==> src/rtl/mux_arb_pkg.sv <==
// Shared sizes and types for the round-robin mux-select arbiter.
package mux_arb_pkg;

  localparam int unsigned NUM_CH = 4;
  localparam int unsigned SEL_W  = 2;

  typedef logic [SEL_W-1:0]  sel_t;
  typedef logic [NUM_CH-1:0] req_t;

  typedef enum logic {
    IDLE  = 1'b0,
    GRANT = 1'b1
  } arb_state_t;

endpackage

==> src/rtl/mux_rr_sel_arbiter_rr_pick.sv <==
// Combinational round-robin pick: the first set request at or after ptr, wrapping mod NUM_CH.
module rr_pick
  import mux_arb_pkg::*;
(
  input  req_t req,
  input  sel_t ptr,
  output logic found,
  output sel_t win
);

  logic [2*NUM_CH-1:0] dbl;
  req_t                rot;
  sel_t                off;

  // Rotate so ptr lands at bit 0, find the lowest set bit, then rotate the index back.
  always_comb begin
    dbl   = {req, req};
    rot   = req_t'(dbl >> ptr);
    found = |rot;
    off   = '0;
    for (int i = NUM_CH - 1; i >= 0; i--) begin
      if (rot[i]) off = sel_t'(i);
    end
    win = sel_t'(off + ptr);
  end

endmodule

==> src/rtl/mux_rr_sel_arbiter.sv <==
// Round-robin arbiter driving the 4-to-1 mux select; each decision is held until valid/ready.
// Optional burst mode (`define MUX_ARB_BURST_EN) adds a 'last' input; only hs & last releases a grant.
module mux_rr_sel_arbiter
  import mux_arb_pkg::*;
(
  input  logic              clk,
  input  logic              rst_n,
  input  logic [NUM_CH-1:0] req,
  input  logic              out_ready,
`ifdef MUX_ARB_BURST_EN
  input  logic              last,
`endif
  output logic [SEL_W-1:0]  sel,
  output logic [NUM_CH-1:0] grant,
  output logic              out_valid
);

  arb_state_t state, state_n;
  sel_t       ptr, ptr_n, sel_n;
  req_t       grant_n;
  logic       valid_n;

  logic       hs;
  logic       done;
  req_t       pick_req;
  sel_t       pick_ptr;
  sel_t       win;
  logic       found;

  assign hs = out_valid & out_ready;

`ifdef MUX_ARB_BURST_EN
  assign done = hs & last;
`else
  assign done = hs;
`endif

  // While granting, the next pick starts after the served channel and ignores its request.
  always_comb begin
    pick_req = req;
    pick_ptr = ptr;
    if (state == GRANT) begin
      pick_req = req & ~grant;
      pick_ptr = sel_t'(sel + 1'b1);
    end
  end

  rr_pick u_pick (
    .req   (pick_req),
    .ptr   (pick_ptr),
    .found (found),
    .win   (win)
  );

  always_comb begin
    state_n = state;
    ptr_n   = ptr;
    sel_n   = sel;
    grant_n = grant;
    valid_n = out_valid;
    case (state)
      IDLE: begin
        if (found) begin
          state_n = GRANT;
          sel_n   = win;
          grant_n = req_t'(1) << win;
          valid_n = 1'b1;
        end
      end
      GRANT: begin
        if (done) begin
          ptr_n = pick_ptr;
          if (found) begin
            sel_n   = win;
            grant_n = req_t'(1) << win;
          end else begin
            state_n = IDLE;
            grant_n = '0;
            valid_n = 1'b0;
          end
        end
      end
      default: begin
        state_n = IDLE;
        grant_n = '0;
        valid_n = 1'b0;
      end
    endcase
  end

  always_ff @(posedge clk or negedge rst_n) begin
    if (!rst_n) begin
      state     <= IDLE;
      ptr       <= '0;
      sel       <= '0;
      grant     <= '0;
      out_valid <= 1'b0;
    end else begin
      state     <= state_n;
      ptr       <= ptr_n;
      sel       <= sel_n;
      grant     <= grant_n;
      out_valid <= valid_n;
    end
  end

endmodule

==> config.mk <==
export PLATFORM = ihp-sg13g2
export DESIGN_NAME = mux_rr_sel_arbiter
export DESIGN_NICKNAME = d
export VERILOG_FILES = /design/src/rtl/mux_arb_pkg.sv /design/src/rtl/mux_rr_sel_arbiter_rr_pick.sv /design/src/rtl/mux_rr_sel_arbiter.sv
export SDC_FILE = /design/constraint.sdc
export NUM_CORES = 1
export LEC_CHECK = 0
export ABC_AREA = 1
export BUFFER_PORTS_ARGS = -buffer_cell sg13g2_buf_2
export CAP_MARGIN = 10
export CORE_AREA = 18 18 81 84
export CTS_CLUSTER_DIAMETER = 120
export DETAILED_ROUTE_END_ITERATION = 12
export DIE_AREA = 0 0 99 102
export PLACE_DENSITY = 0.67
export SYNTH_ARGS = -nofsm -noshare
export SYNTH_HDL_FRONTEND = slang
export SYNTH_HIERARCHICAL = 1
export SYNTH_SLANG_ARGS = --single-unit
==> constraint.sdc <==
create_clock -name clk -period 1.8 [get_ports clk]
set_input_delay 0.18 -clock clk [delete_from_list [all_inputs] [get_ports clk]]
set_output_delay 0.18 -clock clk [all_outputs]
set_load 0.02 [all_outputs]
Yosys cells after proc, flatten, opt, wreduce, memory -nomap -nowiden:

Cells that the tools add are included.

* bits in registers: 10
* output and inout port bits: 7
* logic and storage cells: 40

* add/sub/neg operators: 2
* eq/ne operators: 3
* shifts and indexed selects: 2
* multiplexer cells: 20
* bitwise gates (word level): 4
* reductions and logical operators: 4

Operators with widths (count)
* 4-bit two-way mux: 4
* 2-bit two-way mux: 7
* 4-bit case mux with 2 select lines: 1
* 8-bit by 2-bit >> shifter with 4-bit output: 1
* 1-bit two-way mux: 5
* 4-bit AND: 1
* 2-bit inequality test, second input constant: 2
* 4-bit NOT: 1
* 1-bit case mux with 2 select lines: 2
* 2-bit case mux with 2 select lines: 1
* 2-bit AND reduction: 2
* 4-bit OR reduction: 1
* 1-bit by 2-bit left shift with 4-bit output, first input constant: 1
* 3-bit AND reduction: 1
* 2-bit by 1-bit adder with 2-bit output, second input constant: 1
* 2-bit adder: 1
* 2-bit by 1-bit inequality test with 1-bit output, second input constant: 1
* 1-bit AND: 1
* 1-bit NOT: 1

Logic depth before layout (Yosys ltp):

Gate-level depths: netlist of the first run.

* depth in word-level cells: 13
* mapped depth: 18
* gate-level depth less buffers: 17

Modules after synthesis:

The synthesis of the first run kept the hierarchy.

Modules (own cells, without submodules)
* mux_rr_sel_arbiter: times used 1, cells each 67, area each 963.4 µm²
* rr_pick: times used 1, cells each 49, area each 435.5 µm²

Worst setup path before layout of the first run:

No wires, ideal clock.

* path kind: register to register
* from: register state
* to: register grant[2]
* library setup time: 0.118 ns
* data arrival time: 1.473 ns
* required time: 1.682 ns
* path slack: 0.208 ns
* stages on the path, launching flop included: 17
* path buffers: 1
* period minus slack after synthesis: 1.592 ns
* cell sequence: dfrbpq_1 -> buf_8 -> nor2_1 -> a21oi_1 -> nand2_1 -> nand2_2 -> nand2_1 -> nand2_2 -> nand2b_1 -> nand2_2 -> nor2_1 -> nand2_1 -> nand2_1 -> inv_1 -> nor3_1 -> nand2_1 -> nand2_1

* longest elaborated chain between the ends: 11
* elaborated cells between the ends (all ways): 18
* classes of those cells: add/sub: 1; eq/ne: 2; shift: 2; mux: 10; bitwise: 1; reduce/logical: 2

Ends and longest elaborated chain
* from (decl): RTL line mux_rr_sel_arbiter.sv:18 `arb_state_t state, state_n;`
* from (signal assigned): RTL line mux_rr_sel_arbiter.sv:99 `state <= state_n;`
* 2-bit two-way mux (*): RTL line mux_rr_sel_arbiter.sv:42 `if (state == GRANT) begin`
* via pick_ptr[0]: RTL line mux_rr_sel_arbiter.sv:26 `sel_t pick_ptr;`
* 8-bit by 2-bit >> shifter with 4-bit output: RTL line mux_rr_sel_arbiter_rr_pick.sv:18 `rot = req_t'(dbl >> ptr);`
* 2-bit two-way mux (4 in series): RTL line mux_rr_sel_arbiter_rr_pick.sv:22 `if (rot[i]) off = sel_t'(i);`
* 2-bit adder (*): RTL line mux_rr_sel_arbiter_rr_pick.sv:24 `win = sel_t'(off + ptr);`
* via win[1]: RTL line mux_rr_sel_arbiter.sv:27 `sel_t win;`
* 1-bit by 2-bit left shift with 4-bit output (*): RTL line mux_rr_sel_arbiter.sv:66, mux_rr_sel_arbiter.sv:75
* 4-bit two-way mux: RTL line mux_rr_sel_arbiter.sv:73 `if (found) begin`
* 4-bit two-way mux: RTL line mux_rr_sel_arbiter.sv:71 `if (done) begin`
* 4-bit case mux with 2 select lines (*): RTL line mux_rr_sel_arbiter.sv:61 `case (state)`
* to (signal assigned): RTL line mux_rr_sel_arbiter.sv:102 `grant <= grant_n;`
* to (decl): RTL line mux_rr_sel_arbiter.sv:14 `output logic [NUM_CH-1:0] grant,`

Mark *: on every way through the listed nets, which the timed path passes. The rest lies on a longest branch. The select of a mux whose other input is x is not followed.
A chain may end at the register's enable or synchronous reset.

Worst setup path after layout of the first run:

* from: register sel[0]
* to: register grant[2]

* longest elaborated chain between the ends: 12
* elaborated cells between the ends (all ways): 16
* classes of those cells: add/sub: 2; eq/ne: 1; shift: 2; mux: 9; reduce/logical: 2

Ends and longest elaborated chain
* from (decl): RTL line mux_rr_sel_arbiter.sv:13 `output logic [SEL_W-1:0] sel,`
* from (signal assigned): RTL line mux_rr_sel_arbiter.sv:101 `sel <= sel_n;`
* 2-bit by 1-bit adder with 2-bit output (*): RTL line mux_rr_sel_arbiter.sv:44 `pick_ptr = sel_t'(sel + 1'b1);`
* 2-bit two-way mux (*): RTL line mux_rr_sel_arbiter.sv:42
* via pick_ptr[1]: RTL line mux_rr_sel_arbiter.sv:26
* 8-bit by 2-bit >> shifter with 4-bit output: RTL line mux_rr_sel_arbiter_rr_pick.sv:18
* 2-bit two-way mux (4 in series): RTL line mux_rr_sel_arbiter_rr_pick.sv:22
* 2-bit adder (*): RTL line mux_rr_sel_arbiter_rr_pick.sv:24
* via win[1]: RTL line mux_rr_sel_arbiter.sv:27
* 1-bit by 2-bit left shift with 4-bit output (*): RTL line mux_rr_sel_arbiter.sv:66, mux_rr_sel_arbiter.sv:75
* 4-bit two-way mux: RTL line mux_rr_sel_arbiter.sv:73
* 4-bit two-way mux: RTL line mux_rr_sel_arbiter.sv:71
* 4-bit case mux with 2 select lines (*): RTL line mux_rr_sel_arbiter.sv:61

Marks and branches as above.

==> impl_metrics.yaml, run 1 <==
run_status:
  status: "completed"
layout:
  num-nets-final: 149
  fin_util_pct: 39.9
  fillerInstances: 286
  layout_commonest_cell: "nand2_1"
  fin_cells: 140
  areaGrowthSynthToFinish_pct: 14.3
  layout.cells.most_common_list: "44 x nand2_1, 17 x buf_2, 15 x nand2_2"
  drive_gt1_share_pct: 27.9
  n_antenna_cell: 0
detailed_routing:
  drtIter0Drc: 62
  wl_per_cell_um: 19.2
  antenna_left: 0
  finalWirelength_um: 2690
  via_count: 786
  drc: 0
  viasPerCell: 5.61
  first_pass_iters: 4
cts:
  htreeDepth: 1
  cts_tree: "done"
  clk_latency_ns: 0.16
  clk_path_buf_depth: 2
  cts-buffers-inserted: 3
  root_buffer: "buf_2"
  cts.reportedPaths.clkPinSlew_ns: 0.05
  clock_sinks: 10
worst_setup_path:
  crit_arrival_ns: 1.68
  cpMaxStageDelayCell: "dfrbpq_1"
  rrSetupSlack_ns: 0.16
  critPathTopFamily: "simple AND/OR/NAND/NOR gates"
  critPathRequiredTime_ns: 1.84
  r2r_end: "grant[2]"
  startpoint_type: "register"
  r2r_cells: 15
  slowest_delay_ns: 0.23
  crit_fanout: 5
  crit_chain: "xnor2_1, a21oi_2, buf_1, nand3_1, nand2_1, nand2_1, nand2b_1, nand2_2, nor2_1, nand2_1, nand2_1, inv_1, nor3_1, nand2_1, nand2_1"
  r2r-start: "sel[0]"
  cp-end-kind: "register"
  path_class: "reg -> reg"
  crit_path_frequent_cell: "nand2_1"
  crit_buf_inv: 2
place:
  pre_cts_slack_ns: 0.115
  routabilityCongestion: 0.481
  port_buffers: 13
  place_hpwl_um: 2140
  dp_cells: 132
floorplan:
  ios: 14
  initial_core_util_pct: 34.9
  taps: 0
  rows: 17
  coreArea_um2: 4010
  dieHeight_um: 102
  die_area_um2: 10100
  die_w_um: 99
power_and_ir_drop:
  leakagePower_nw: 152
  peakVddDrop_mv: 2.11
  power.density_nw_per_um2: 256
global_routing:
  first_global_vias: 827
  antenna_found_initial: 0
  grt_pass1_wl_um: 4510
  grt.total_usage_pct: 3.97
  overflow: 0
  grt_max_degree: 8
timing:
  slew_violations: 0
  worst_pin_slew_ns: 0.196
  fin_setup_tns_ns: 0
  drv_fanout: 0
  slew_headroom_pct: 92.2
  hold_violations: 0
  setup_violations: 0
  fin_crit_ns: 1.64
  period_share_pct: 91.1
  clock_skew_ns: 0.00264
  hold_ws_ns: 0.245
  max_freq_mhz: 610
  fin_ws_ns: 0.160
logic_synthesis:
  synth.largest_area_cell: "dfrbpq_1"
  syn_nets: 123
  yosysWarnings: 4
  syn-mean-instance-area_um2: 12.1
  synthCells: 116
  synthDominantCellAreaShare_pct: 35.0
  synth_seq_area_share_pct: 35.0
  synth_cell_types: 16
  synth_area_leaders: "dfrbpq_1 35%, nand2_1 23%, nand2_2 11%"
  syn_area_um2: 1400
  ys_ff_latch: 10
flow_run:
  maxCapViolations: 0
worst_hold_path:
  min_path_type: "in -> async"
layout make-up:
type | instances | area, um^2 | area share (%)
Clock buffer | 3 | 27.2 | 1.70
Inverter | 11 | 74.4 | 4.65
Multi-Input combinational cell | 93 | 806 | 50.4
Sequential cell | 10 | 492 | 30.8
Timing Repair Buffer | 23 | 200 | 12.5
report_power, final:
part / total, mW / switching [mW] / internal [mW]
combinational: 0.0374 / 0.0233 / 0.0141
sequential: 0.295 / 0 / 0.295
clock: 0.0770 / 0.0437 / 0.0331
total: 0.410 / 0.0670 / 0.342
cells by family (layout without fill, tap and decap cells):
logic type	count (synthesis)	in the layout	synth area share [%]
AND/OR/NAND/NOR	82	82	49.0
flip-flops	10	10	35.0
AO/OA/AOI/OAI	9	9	5.84
XOR/XNOR	2	2	2.08
buffers and inverters	13	37	8.04
sequential cells by signal, summed over array words and instances, names as in the netlist:
signal and cells:
out_valid 1, state 1, sel 2, grant 4, ptr 2
per-stage QoR:
stage               instance area, um^2  total power [mW]
finish                             1600             0.410
global route                       1600             0.424
CTS                                1540             0.410
detailed placement                 1520             0.336
global placement                   1520             0.334
floorplan                          1400             0.324
Yosys cell counts (all sizes together):
library cell  instances
a21oi                 7
buf                   2
dfrbpq               10
inv                  11
nand2                59
nand2b                2
nand3                12
nor2                  5
nor3                  4
o21ai                 2
xnor2                 2
how the worst max path moves through the flow:
stage                       from       end  slack (ns)  depth (start not counted)
final                     sel[0]  grant[2]        0.16                         15
after global routing      sel[0]  grant[2]       -0.03                         15
after CTS                 sel[0]  grant[2]        0.08                         14
after detailed placement  sel[0]  grant[2]        0.12                         14
after global placement    sel[0]  grant[2]        0.19                         14
after floorplan            state  grant[2]        0.21                         16
metal layers:
layer / track usage [%] / up-vias / wire, um
Metal2: 10.2 / 343 / 1460
Metal3: 6.06 / 22 / 1120
Metal1: - / 421 / -
Metal4: 0 / 0 / 109
Metal5: 0 / - / 0
timing repair:
action,CTS,global route
resized for setup,0,5
hold buffers,0,0
setup buffers,0,5
setup endpoints to repair,0,5
No activity file was read; power rests on OpenSTA's default activity.
==> run 2: changes to the inputs <==
Settings changed: PLACE_DENSITY 0.67 to 0.69, RECOVER_POWER set to 100.
Clock period 1.8 ns to 1.5 ns, I/O delays scaled along.
==> run 2 against run 1 <==
Worst hold slack worse by 0.038 ns. Critical path depth down 2. Power up 24%. Clock power up 22%. Die area unchanged. Critical endpoint unchanged. Largest power group unchanged.
==> impl_metrics.yaml, run 2 (synthesis results as in run 1) <==
detailed_routing:
  via_count: 807
  drc: 0
  viasPerCell: 5.45
  antenna_left: 0
  finalWirelength_um: 2890
  drtIter0Drc: 54
  wl_per_cell_um: 19.5
  first_pass_iters: 4
timing:
  slew_headroom_pct: 90.5
  rsz0062_at_grt: "yes"
  drv_fanout: 0
  fin_setup_tns_ns: 0
  worst_pin_slew_ns: 0.239
  fin_ws_ns: 0.0223
  setup_violations: 0
  slew_violations: 0
  max_freq_mhz: 677
  fin_crit_ns: 1.48
  period_share_pct: 98.5
  hold_violations: 0
  clock_skew_ns: 0.00706
floorplan:
  dieHeight_um: 102
  taps: 0
  die_area_um2: 10100
  coreArea_um2: 4010
  ios: 14
  die_w_um: 99
  initial_core_util_pct: 34.9
  rows: 17
global_routing:
  antenna_found_initial: 0
  grt.total_usage_pct: 4.07
  overflow: 0
  grt-busiest-layer: "Metal2"
  grt_pass1_wl_um: 4670
  grtUsagemetal3_pct: 6.17
  use_metal2_pct: 10.5
  use_metal4_pct: 0
  first_global_vias: 815
  grt_max_degree: 9
worst_hold_path:
  min_path_type: "in -> async"
layout:
  fillerInstances: 270
  drive_gt1_share_pct: 42.6
  largestRegisters: "grant: 4 flops, ptr: 2 flops, sel: 2 flops"
  seq_area_um2: 495
  layout_commonest_cell: "nand2_2"
  areaGrowthSynthToFinish_pct: 28.1
  layout.cells.most_common_list: "31 x nand2_2, 28 x nand2_1, 21 x buf_1"
  top_register: "grant"
  n_antenna_cell: 0
  num-nets-final: 157
  multiInputGateArea_um2: 916
  largest_reg_flops: 4
place:
  routabilityCongestion: 0.497
  port_buffers: 13
  pre_cts_slack_ns: -0.00803
  place_hpwl_um: 2130
power_and_ir_drop:
  leakagePower_nw: 144
  peakVddDrop_mv: 2.50
  fin_total_pwr_mw: 0.507
  power.density_nw_per_um2: 283
cts:
  root_buffer: "buf_2"
  cts_tree: "done"
  htreeDepth: 1
  clock_sinks: 10
  cts_hold_buf: 0
  clk_latency_ns: 0.16
  cts-buffers-inserted: 3
  cts.reportedPaths.clkPinSlew_ns: 0.06
  clk_path_buf_depth: 2
worst_setup_path:
  startpoint_type: "register"
  cp-end-kind: "register"
  critPathRequiredTime_ns: 1.54
  crit_arrival_ns: 1.52
  path_class: "reg -> reg"
  crit_fanout: 5
flow_run:
  maxCapViolations: 0
run_status:
  status: "completed"
==> run 2: cell count changes in the layout (fill, tap and decap cells not counted), sizes merged <==
cell / previous run / this run
buf: 26 / 34
==> run 2: power breakdown <==
part	internal [mW]	total [mW]	switching [mW]
Combinational	0.0237	0.0587	0.0351
Sequential	0.354	0.354	0
Clock	0.0398	0.0942	0.0543
==> run 2: routing by layer <==
metal | wire length [um] | part of all wire, %
Metal2 | 1660 | 57
Metal3 | 1160 | 40
Metal4 | 73 | 2.5
Metal5 | 0 | 0
==> run 2: final timing paths <==
check,depth (start not counted),to,slack (ns),startpoint
setup / recovery,13,grant[2],0.02,sel[0]
hold / removal,1,out_valid,0.21,rst_n
setup reg to reg,13,grant[2],0.02,sel[0]
hold reg to reg,2,ptr[1],0.29,ptr[1]
max in group asynchronous,2,ptr[0],0.98,rst_n
min in group clk,4,out_valid,0.21,out_ready
==> run 2: what timing repair did <==
action	CTS	global route
resized for setup	2	31
setup buffers	2	8
pin swaps	2	19
setup endpoints to repair	4	7
hold endpoints to repair	0	0
==> run 2: worst max-delay path: stages, from the launching register on <==
cell,delay (ns)
dfrbpq_2,0.20
xnor2_1,0.12
a21oi_2,0.15
buf_1,0.12
nand3_1,0.09
nand2_2,0.07
nand2_2,0.04
nand2b_1,0.06
nand2_2,0.07
xnor2_1,0.15
buf_2,0.12
nor3_2,0.09
nand2_1,0.06
nand2_1,0.03
==> run 2: layout make-up <==
type,count,area share [%]
flip-flops and latches,10,27.6
repair buffers,31,15.2
multi-input cells,93,51.1
inverters,11,4.55
clock buffers,3,1.52
==> run 2: metrics by stage <==
step           std cells  hold WS [ns]  cell area, um^2  utilization [%]
3_3_place_gp         136         0.279             1570             39.2
4_1_cts              141         0.168             1620             40.4
3_5_place_dp         136         0.281             1570             39.2
2_1_floorplan        116         0.247             1410                -
5_1_grt              148         0.209             1790             44.7
6_report             148         0.207             1790             44.7
